[config.mk]
export PLATFORM = asap7
export DESIGN_NAME = if_id_buffer
export DESIGN_NICKNAME = d
export VERILOG_FILES = /design/src/rtl/rv32i_pkg.sv /design/src/rtl/if_id_buffer.sv
export SDC_FILE = /design/constraint.sdc
export NUM_CORES = 1
export LEC_CHECK = 0
export BUFFER_PORTS_ARGS = -buffer_cell BUFx2_ASAP7_75t_R
export CAP_MARGIN = 10
export CORE_MARGIN = 1.5
export CORE_UTILIZATION = 53
export CORNER = TC
export DETAILED_ROUTE_END_ITERATION = 8
export PLACE_DENSITY_LB_ADDON = 0.1
export SLEW_MARGIN = 20
export SYNTH_ARGS = -nofsm -noshare
export SYNTH_HDL_FRONTEND = slang
export SYNTH_SLANG_ARGS = --single-unit
[constraint.sdc]
# times in ps, capacitances in fF
create_clock -name clk -period 560 [get_ports clk]
set_input_delay 112 -clock clk [delete_from_list [all_inputs] [get_ports clk]]
set_output_delay 112 -clock clk [all_outputs]
set_load 0.5 [all_outputs]
[src/rtl/rv32i_pkg.sv]
// -----------------------------------------------------------------------------
// rv32i_pkg
// Shared definitions for the segmented RV32I core.
//   XLEN          : native register / address width
//   NOP_INSTR     : canonical no-op (addi x0,x0,0), used as the empty filler
//   fetch_entry_t : one fetched {pc, instr, misaligned} record
//   pc_misaligned : helper flagging a pc that is not word aligned
// -----------------------------------------------------------------------------
package rv32i_pkg;

  localparam int XLEN = 32;
  localparam logic [XLEN-1:0] NOP_INSTR = 32'h0000_0013;

  typedef struct packed {
    logic [XLEN-1:0] pc;
    logic [XLEN-1:0] instr;
    logic            misaligned;
  } fetch_entry_t;

  // A fetch address is misaligned when either of its two low bits is set.
  function automatic logic pc_misaligned(input logic [1:0] pc_lo);
    return (pc_lo != 2'b00);
  endfunction

endpackage

[src/rtl/if_id_buffer.sv]
// -----------------------------------------------------------------------------
// if_id_buffer
// Fetch-to-decode decoupling FIFO. Captures each fetched {pc, instr} pair and
// presents the oldest one to decode. in_ready low stalls the PC; flush drops
// every queued fetch after a taken branch/jump.
//
// Optional build macro: IF_ID_MISALIGN_CHECK_EN
//   defined   : each entry carries a misaligned bit computed at push and
//               out_misaligned reports the head entry's bit
//   undefined : no extra storage, out_misaligned is tied low
//
// Ports
//   clk            in   rising-edge clock
//   reset          in   synchronous active-low reset
//   in_valid       in   fetch presents a pc/instr pair
//   in_ready       out  buffer has room (PC holds when low)
//   in_pc          in   pc of the fetched instruction
//   in_instr       in   instruction word read at in_pc
//   flush          in   discard all entries
//   out_valid      out  head entry valid
//   out_ready      in   decode consumes the head this cycle
//   out_pc         out  head pc (0 when empty)
//   out_pc_plus4   out  head pc + 4 (4 when empty)
//   out_instr      out  head instruction (NOP_INSTR when empty)
//   out_misaligned out  head pc[1:0] != 0 (0 when empty or feature off)
//   count          out  occupancy
// -----------------------------------------------------------------------------
module if_id_buffer #(
  parameter int              XLEN      = rv32i_pkg::XLEN,
  parameter int              DEPTH     = 2,
  parameter logic [XLEN-1:0] NOP_INSTR = rv32i_pkg::NOP_INSTR
) (
  input  logic                      clk,
  input  logic                      reset,
  input  logic                      in_valid,
  output logic                      in_ready,
  input  logic [XLEN-1:0]           in_pc,
  input  logic [XLEN-1:0]           in_instr,
  input  logic                      flush,
  output logic                      out_valid,
  input  logic                      out_ready,
  output logic [XLEN-1:0]           out_pc,
  output logic [XLEN-1:0]           out_pc_plus4,
  output logic [XLEN-1:0]           out_instr,
  output logic                      out_misaligned,
  output logic [$clog2(DEPTH):0]    count
);

  import rv32i_pkg::*;

  localparam int PW = $clog2(DEPTH);
  localparam int CW = PW + 1;

  logic [XLEN-1:0] pc_mem_r    [DEPTH];
  logic [XLEN-1:0] instr_mem_r [DEPTH];
`ifdef IF_ID_MISALIGN_CHECK_EN
  logic            mis_mem_r   [DEPTH];
`endif

  logic [PW-1:0] rd_ptr_r;
  logic [PW-1:0] wr_ptr_r;
  logic [CW-1:0] cnt_r;
  logic          push_s;
  logic          pop_s;

  // Handshake decode; flush suppresses both transfers in its cycle.
  always_comb begin
    in_ready  = (cnt_r != CW'(DEPTH));
    out_valid = (cnt_r != CW'(0));
    push_s    = in_valid && in_ready && !flush;
    pop_s     = out_valid && out_ready && !flush;
  end

  // Pointer and occupancy state; reset outranks flush, flush outranks transfers.
  always_ff @(posedge clk) begin
    if (!reset) begin
      rd_ptr_r <= PW'(0);
      wr_ptr_r <= PW'(0);
      cnt_r    <= CW'(0);
    end else if (flush) begin
      rd_ptr_r <= PW'(0);
      wr_ptr_r <= PW'(0);
      cnt_r    <= CW'(0);
    end else begin
      if (push_s) begin
        wr_ptr_r <= wr_ptr_r + PW'(1);
      end
      if (pop_s) begin
        rd_ptr_r <= rd_ptr_r + PW'(1);
      end
      case ({push_s, pop_s})
        2'b10:   cnt_r <= cnt_r + CW'(1);
        2'b01:   cnt_r <= cnt_r - CW'(1);
        default: cnt_r <= cnt_r;
      endcase
    end
  end

  // Entry storage; contents need no reset because cnt gates every read.
  always_ff @(posedge clk) begin
    if (push_s) begin
      pc_mem_r[wr_ptr_r]    <= in_pc;
      instr_mem_r[wr_ptr_r] <= in_instr;
`ifdef IF_ID_MISALIGN_CHECK_EN
      mis_mem_r[wr_ptr_r]   <= pc_misaligned(in_pc[1:0]);
`endif
    end
  end

  // Head presentation with fixed empty defaults so no stale data leaks out.
  always_comb begin
    out_pc         = XLEN'(0);
    out_instr      = NOP_INSTR;
    out_misaligned = 1'b0;
    if (out_valid) begin
      out_pc    = pc_mem_r[rd_ptr_r];
      out_instr = instr_mem_r[rd_ptr_r];
`ifdef IF_ID_MISALIGN_CHECK_EN
      out_misaligned = mis_mem_r[rd_ptr_r];
`else
      out_misaligned = 1'b0;
`endif
    end else begin
      out_pc         = XLEN'(0);
      out_instr      = NOP_INSTR;
      out_misaligned = 1'b0;
    end
    out_pc_plus4 = out_pc + XLEN'(4);
  end

  assign count = cnt_r;

endmodule
# Word level (Yosys, flattened, before mapping)
# Memory sizes are Yosys's and may differ from the RTL's. A register that Yosys moved wholly into a read port is not among the register bits.
# Index checks and enable logic that the tools add are counted.
[classes]
eq_ne = 3
mux = 9
n_reduce_logical = 8
bitwise_logic = 1
n_addsub = 5
[ops]
columns = ["op", "n"]
rows = [
  ["32-bit 2-to-1 mux", 2],
  ["32-bit by 3-bit adder with 32-bit output (second input constant)", 1],
  ["1-bit 2-to-1 mux", 6],
  ["1-bit logical AND", 4],
  ["2-bit case mux with 2 select lines", 1],
  ["2-bit nonzero test", 2],
  ["1-bit adder (second input constant)", 2],
  ["2-bit by 1-bit adder with 2-bit output (second input constant)", 1],
  ["2-bit by 1-bit equality test with 1-bit output (second input constant)", 1],
  ["2-bit equality test (second input constant)", 1],
  ["2-bit != test (second input constant)", 1],
  ["2-bit OR reduction", 1],
  ["2-bit by 1-bit subtractor with 2-bit output (second input constant)", 1],
  ["1-bit logical NOT", 1],
  ["1-bit NOT", 1],
]
[word_totals]
output_inout_bits = 101
memories = 2
ram_bits = 128
ff_bits = 4
word_cells = 31
[mem_list]
columns = ["memory", "words", "width", "read_ports", "rd_ports_with_merged_regs", "write_ports", "line", "rtl"]
rows = [
  ["instr_mem_r", 2, 32, 1, 1, 1, "if_id_buffer.sv:55", "logic [XLEN-1:0] instr_mem_r [DEPTH];"],
  ["pc_mem_r", 2, 32, 1, 1, 1, "if_id_buffer.sv:54", "logic [XLEN-1:0] pc_mem_r [DEPTH];"],
]

# Logic depth before layout (Yosys ltp)
# Gate-level depths: netlist of the first run.
[logic_depth]
word_depth = 5
depth_mapped = 12
ltp_nobuf = 7

# Worst setup path before layout of the first run
# Ideal clock, no wire load.
[synth_path]
path_type = "reg-to-output"
start = "reg cnt_r[0] (netlist: count[0])"
end = "out out_pc_plus4[27]"
path_stages_with_launch = 12
setup_slack_ps = 87.4
arrival_time_ps = 360.6
n_path_buf = 4
required_ps = 448.0
path_cell_list = "DFFHQNx1 -> NAND2x2 -> BUFx6f -> OA211x2 -> BUFx6f -> AND5x2 -> AND4x1 -> BUFx6f -> AND3x1 -> BUFx6f -> AND4x1 -> OA21x2"
[synth_via]
elab_chain_len = 3
[synth_rtl]
columns = ["element", "line", "rtl"]
rows = [
  ["start, declared", "if_id_buffer.sv:62", "logic [CW-1:0] cnt_r;"],
  ["start signal, assigned", "if_id_buffer.sv:92", "2'b10: cnt_r <= cnt_r + CW'(1);"],
  ["start signal, assigned", "if_id_buffer.sv:93", "2'b01: cnt_r <= cnt_r - CW'(1);"],
  ["start signal, assigned", "if_id_buffer.sv:94", "default: cnt_r <= cnt_r;"],
  ["2-bit nonzero test", "if_id_buffer.sv:69", "out_valid = (cnt_r != CW'(0));"],
  ["32-bit 2-to-1 mux", "if_id_buffer.sv:115", "if (out_valid) begin"],
  ["net out_pc[6]", "if_id_buffer.sv:42", "output logic [XLEN-1:0] out_pc,"],
  ["32-bit by 3-bit adder with 32-bit output", "if_id_buffer.sv:128", "out_pc_plus4 = out_pc + XLEN'(4);"],
  ["end, declared", "if_id_buffer.sv:43", "output logic [XLEN-1:0] out_pc_plus4,"],
]
# The timed path passes the listed nets, and every way through them passes these cells.

==> impl_results.md, run 1 <==
* Outcome: complete, no violations
* N_diodes at 0
* Worst-path clk slew at 16 ps
* M4 Usage GRT at 4.806%
* DP Area at 105.0 µm²
* Synthesis-to-layout area growth at 18.98%
* Worst-path fanout max at 6
* CP max stage delay at 78 ps
* Crit start category: flip-flop
* Setup TNS at 0 ps
* Critical-path top delay cell: DFFHQNx3
* Core area at 177.2 µm²
* RSZ-0062 raised after global routing: yes
* GR Util All Layers at 8.704%
* Post-CTS Hold Buffers at 0
* Count of final hold-check violations at 0
* Die H at 16.45 µm
* FP Rows at 49
* Initial DRC Count at 178
* WP data arrival at 440 ps
* Clock Tree Buf Depth at 2
* Register area share after synthesis at 40.43%
* Critical Path End: out_pc_plus4[22]
* DRC at 0
* Crit Path Category: reg -> out
* Distinct cells, synth at 29
* Die X at 16.45 µm
* Skew final at 4.986 ps
* Post-Syn Area at 95.94 µm²
* Final GP Congestion at 0.5707
* Worst path required time at 448 ps
* Worst skew pair latency at 82 ps
* CTS Root Cell: BUFx4
* I/O Buffers at 168
* CTS tree: built
* Vias in the first global route at 6,375
* Slew Limit Fails at 0
* Fin util at 64.43%
* Cell count after synthesis at 776
* Detailed-route vias per instance at 6.635
* FMAX at 1.813 GHz
* Congestion Overflow GR at 0
* Nets@finish at 977
* Crit path time final at 551.6 ps
* Non-Filler Instances at 1,019
* Reg2reg start: count[1]
* IO Count at 170
* M3 Usage GRT at 15.81%
* Max-cap viol count at 0
* Worst reg-to-reg setup slack at 183 ps
* CTS Buf Count at 17
* Post-DRT Antenna Nets at 0
* CTS Sinks at 133
* Reg2Reg Capture Point: instr_mem_r[1][8]
* M2 Usage GRT at 19.44%
* Top Usage Layer GRT: M2
* Wirelength per Cell at 1.936 µm
* H-tree Lvls at 4
* PwrDens at 8338 nW/µm²
* Leak at 104.5 nW
* Final non-filler cell area at 114.1 µm²
* Share of layout cells above drive strength 1 at 37.57%
* Crit. End Element: primary output
* Worst Hold Class: in -> reg
* DIE AREA at 270.7 µm²
* R2R cell count at 7
* 1st-pass router iterations at 4
* Worst-Margin Slew at 237.8 ps
* Peak VDD IR at 3.235 mV
* Routed via count at 6,761
* Synth warnings at 1
* Fillers at 942
* First-pass GRT wire length at 3059 µm
* Inst Count DP at 968
* Initial core utilization at 54.15%
* Syn Nets at 845
* Routed wire length at 1973 µm
* Fin crit share at 98.51%
* Flops & latches, synth at 133
* HPWL after DPL at 1403 µm
* Cells along the critical path: BUFx6f -> BUFx3 -> NAND2x1 -> OA211x2 -> AND2x2 -> AND4x2 -> AND3x2 -> AND3x1 -> OA21x2 -> BUFx2
* WHS at 51.07 ps
* Final setup violation count at 0
* Largest net degree at the start of global routing at 67
* Headroom to the max-slew limit at 25.68%
* Syn Area/Cell at 0.1236 µm²
==> what timing repair did <==
| action | 4_1_cts | 5_1_grt |
|---|---|---|
| pin swaps | 3 | 10 |
| gates resized for setup | 10 | 11 |
| setup endpoints to repair | 19 | 11 |
| setup buffers | 9 | 8 |
| gates cloned | 1 | 1 |
==> worst min-delay path by stage <==
stage                      start                 end  slack [ps]  cells past startpoint
6_report             in_instr[6]   instr_mem_r[0][6]          51                      2
5_1_grt             in_instr[19]  instr_mem_r[1][19]          45                      2
4_1_cts             in_instr[22]  instr_mem_r[1][22]          49                      2
3_5_place_dp     pc_mem_r[1][20]     pc_mem_r[1][20]          71                      2
3_3_place_gp   instr_mem_r[0][0]   instr_mem_r[0][0]          71                      2
2_1_floorplan  instr_mem_r[0][0]   instr_mem_r[0][0]          70                      2
==> through the flow <==
stage	total power, W	setup WS [ps]
2_1_floorplan	0.0005827	87.36
4_1_cts	0.0009554	0.6624
5_1_grt	0.0009786	-1.668
3_3_place_gp	0.0006092	46.27
3_5_place_dp	0.0006137	40.18
6_report	0.0009517	8.351
==> metal layers <==
metal | vias up | wire [µm]
M3 | 400 | 856
M5 | 0 | 93
M2 | 3497 | 759
M4 | 81 | 264
M6 | 0 | 0
M1 | 2783 | -
M7 | - | 0
==> kinds of logic after synthesis <==
| family | count (synthesis) | synth area share, % |
|---|---|---|
| other | 1 | 0.04559 |
| buffers and inverters | 152 | 10.30 |
| AND/OR/NAND/NOR | 256 | 24.13 |
| XOR/XNOR | 18 | 3.009 |
| flip-flops | 133 | 40.43 |
| AO/OA/AOI/OAI | 216 | 22.08 |
==> sequential cells by signal, summed over array words and instances, names as in the netlist, named ones only <==
name	count
rd_ptr_r	1
pc_mem_r	64
count	2
wr_ptr_r	1
instr_mem_r	64
==> cells in the mapped netlist <==
cell type | number | area [µm²]
AO21x1 | 134 | 11.72
BUFx3 | 10 | 0.8748
AND3x4 | 1 | 0.2041
OA211x2 | 60 | 6.998
AND4x1 | 11 | 1.123
XNOR2x2 | 7 | 1.123
OR2x2 | 2 | 0.1750
BUFx6f | 7 | 1.021
NAND2x1 | 72 | 6.299
BUFx4f | 3 | 0.3499
XOR2x2 | 11 | 1.764
AND5x1 | 1 | 0.1166
DFFHQNx1 | 133 | 38.78
AND3x2 | 1 | 0.1021
NAND3x1 | 2 | 0.3208
OR3x1 | 3 | 0.2624
AND2x2 | 13 | 1.137
NAND2x2 | 1 | 0.1458
INVx1 | 68 | 2.974
OA21x2 | 9 | 0.9185
OAI21x1 | 2 | 0.2333
AOI21x1 | 10 | 1.166
NOR2x1 | 130 | 11.37
BUFx2 | 64 | 4.666
AND5x2 | 1 | 0.2916
OA22x2 | 1 | 0.1458
AND4x2 | 1 | 0.1166
AND3x1 | 17 | 1.487
TIELOx1 | 1 | 0.04374
==> critical path: cells and delay by family (launching register included) <==
kind                   cells  cell delay [ps]
AND/OR/NAND/NOR            5              158
buffers and inverters      3               65
AO/OA/AOI/OAI              2               56
flip-flops                 1               77
==> area by class of cell <==
| type | instances | area (µm²) | share of cell area [%] |
|---|---|---|---|
| repair buffers | 195 | 14.93 | 13.08 |
| tie cells | 1 | 0.04374 | 0.03832 |
| clock buffers | 28 | 5.978 | 5.237 |
| clock inverters | 4 | 0.4374 | 0.3832 |
| flip-flops and latches | 133 | 38.83 | 34.01 |
| inverters | 68 | 2.974 | 2.606 |
| multi-input cells | 492 | 48.10 | 42.14 |
| well taps | 98 | 2.858 | 2.504 |
==> power breakdown <==
part	switching (W)	internal [W]	total (W)
clock network	0.000117	0.000227	0.000344
registers	0.0000465	0.000381	0.000427
logic	0.0000738	0.000107	0.000181
==> cells in the final DEF (no fill, tap or decap), types with 11 or more instances in the layout <==
| cell | n |
|---|---|
| BUFx2 | 171 |
| AO21x1 | 134 |
| DFFHQNx1 | 131 |
| NOR2x1 | 130 |
| NAND2x1 | 73 |
| INVx1 | 68 |
| OA211x2 | 60 |
| BUFx3 | 21 |
| BUFx10 | 18 |
| AND2x2 | 13 |
| AND3x1 | 13 |
| XOR2x2 | 11 |
No activity file was read; power rests on OpenSTA's default activity.
==> inputs of run 2 (changes only) <==
CELL_PAD_IN_SITES_DETAIL_PLACEMENT = 1   (was default)
CELL_PAD_IN_SITES_GLOBAL_PLACEMENT = 1   (was default)
CORE_UTILIZATION = 43   (was 53)
MAX_ROUTING_LAYER = M5   (was default)
==> run 2 against run 1 <==
Critical path depth decreased by 1; cell count increased by 2.2%; routed wire length increased by 14%; core utilization decreased by 11 points; register-to-register slack got worse by 15 ps; critical endpoint is now out_pc_plus4[19]; largest power group unchanged.
==> impl_results.md, run 2 (synthesis gave the netlist of run 1 again) <==
* Worst skew pair latency at 83 ps
* Routed wire length at 2250 µm
* Clock Tree Buf Depth at 2
* Largest net degree at the start of global routing at 93
* Final setup margin at 7.655 ps
* H-tree Lvls at 4
* Wirelength per Cell at 2.161 µm
* Worst Hold Class: in -> reg
* Die H at 17.94 µm
* Crit Path Category: reg -> out
* Outcome: complete, no violations
* Cells along the critical path: BUFx3 -> BUFx8 -> NAND2x1 -> OA211x2 -> AND4x2 -> AND3x2 -> NAND2x1 -> XNOR2x2 -> BUFx2
* Max-cap viol count at 0
* Peak VDD IR at 2.412 mV
* FP Rows at 54
* Final GP Congestion at 0.5672
* Post-DRT Antenna Nets at 0
* Leak at 109.6 nW
* Slew Limit Fails at 0
* Congestion Overflow GR at 0
* Worst-path clk slew at 16 ps
* Cell mode on critical path: NAND2x1
* CTS Buf Count at 17
* Worst-Margin Slew at 298.4 ps
* Worst path required time at 448 ps
* Routed M4 length at 188 µm
* Post-CTS Hold Buffers at 0
* WP buf/inv at 3
* Most frequent cells in the layout: BUFx2 (167), AO21x1 (134), NOR2x1 (130), DFFHQNx1 (130), NAND2x1 (72)
* Initial core utilization at 44.15%
* Worst-path fanout max at 10
* Nets@finish at 989
* Fin crit share at 98.63%
* WP data arrival at 440 ps
* Worst Min Path Start: in_instr[12]
* FMAX at 1.810 GHz
* WL M2 at 950 µm
* RSZ-0062 raised after global routing: yes
* DRC at 0
* Final setup violation count at 0
* PnR Total Power at 0.0009711 W
* 1st-pass router iterations at 3
* M3 WL at 1006 µm
* Commonest non-fill, non-tap cell in the layout: BUFx2
* Detailed-route vias per instance at 6.621
* Core area at 217.3 µm²
* DIE AREA at 321.7 µm²
* IO Count at 170
* CTS Root Cell: BUFx4
* Crit start category: flip-flop
* CTS Sinks at 133
* Crit path time final at 552.3 ps
* Initial DRC Count at 145
* Area occupied by registers at 38.84 µm²
* Synthesis-to-layout area growth at 21.41%
* Fillers at 1,563
* Crit-path leading delay family: simple AND/OR/NAND/NOR gates
* Multi-input gate area at 48.14 µm²
* Setup slack at placement at 37.43 ps
* I/O Buffers at 168
* First-pass GRT wire length at 3426 µm
* HPWL after DPL at 1572 µm
* Vias in the first global route at 6,921
* Headroom to the max-slew limit at 6.754%
* Skew final at 4.997 ps
* GR Util All Layers at 10.64%
* Top Metal Used: M5
* Share of layout cells above drive strength 1 at 38.59%
* Count of final hold-check violations at 0
* N_diodes at 0
* Routed via count at 6,892
* Die X at 17.94 µm
* Crit. End Element: primary output
* Critical-path top delay cell: DFFHQNx3
* CP max stage delay at 88 ps
* PwrDens at 8337 nW/µm²
* Reg2reg start: count[0]
* CTS tree: built
[run 2: cell types whose count changed in the layout (fill, tap and decap cells not counted), sizes merged]
| cell | change |
|---|---|
| INV | +1 |
| BUF | +11 |
[run 2: timing repair]
item                                   CTS  global route
endpoints found under the hold margin    0             0
gates cloned                             1             3
gates resized for setup                 16             9
setup endpoints to repair               19            14
pin swaps                                5            13
setup buffers                            8            19
[run 2: path summary, 6_finish.rpt]
check | to | depth (start not counted) | slack [ps]
worst min register to register | flip-flop | 2 | 70
worst min-delay path | instr_mem_r[1][12] | 2 | 49
worst max-delay path | out_pc_plus4[19] | 9 | 8
worst max register to register | pc_mem_r[1][23] | 7 | 168
[run 2: routing by layer]
layer  vias to the layer above  global-route usage, %
M7                           -                      -
M6                           0                      -
M5                           0                  3.090
M4                          87                  3.651
M3                         294                  15.20
M2                        3704                  18.27
M1                        2807                      -
[run 2: where the power goes]
part,internal (W),switching (W)
logic,0.000108,0.0000759
clock network,0.000242,0.000117
registers,0.000381,0.0000470
[run 2: cell type report]
class                      instances  share of cell area (%)
timing repair buffer             207                   14.26
tap                              108                   2.704
inverter                          68                   2.566
tie                                1                 0.03755
clock buffer                      27                   5.420
clock inverter                     5                  0.3380
multi-input combinational        492                   41.33
sequential                       133                   33.35
[run 2: per-stage QoR]
stage                     hold WS (ps)  TNS (ps)  area (µm²)  instances  utilization [%]
after floorplan                  69.50         0       95.94        776                -
after global placement           71.05         0       105.5        978            48.55
after detailed placement         71.57         0       105.5        978            48.55
after CTS                        47.72    -4.677       114.0       1019            52.48
after global routing             43.19    -18.67       116.5       1041            53.60
final                            49.10         0       116.5       1041            53.60
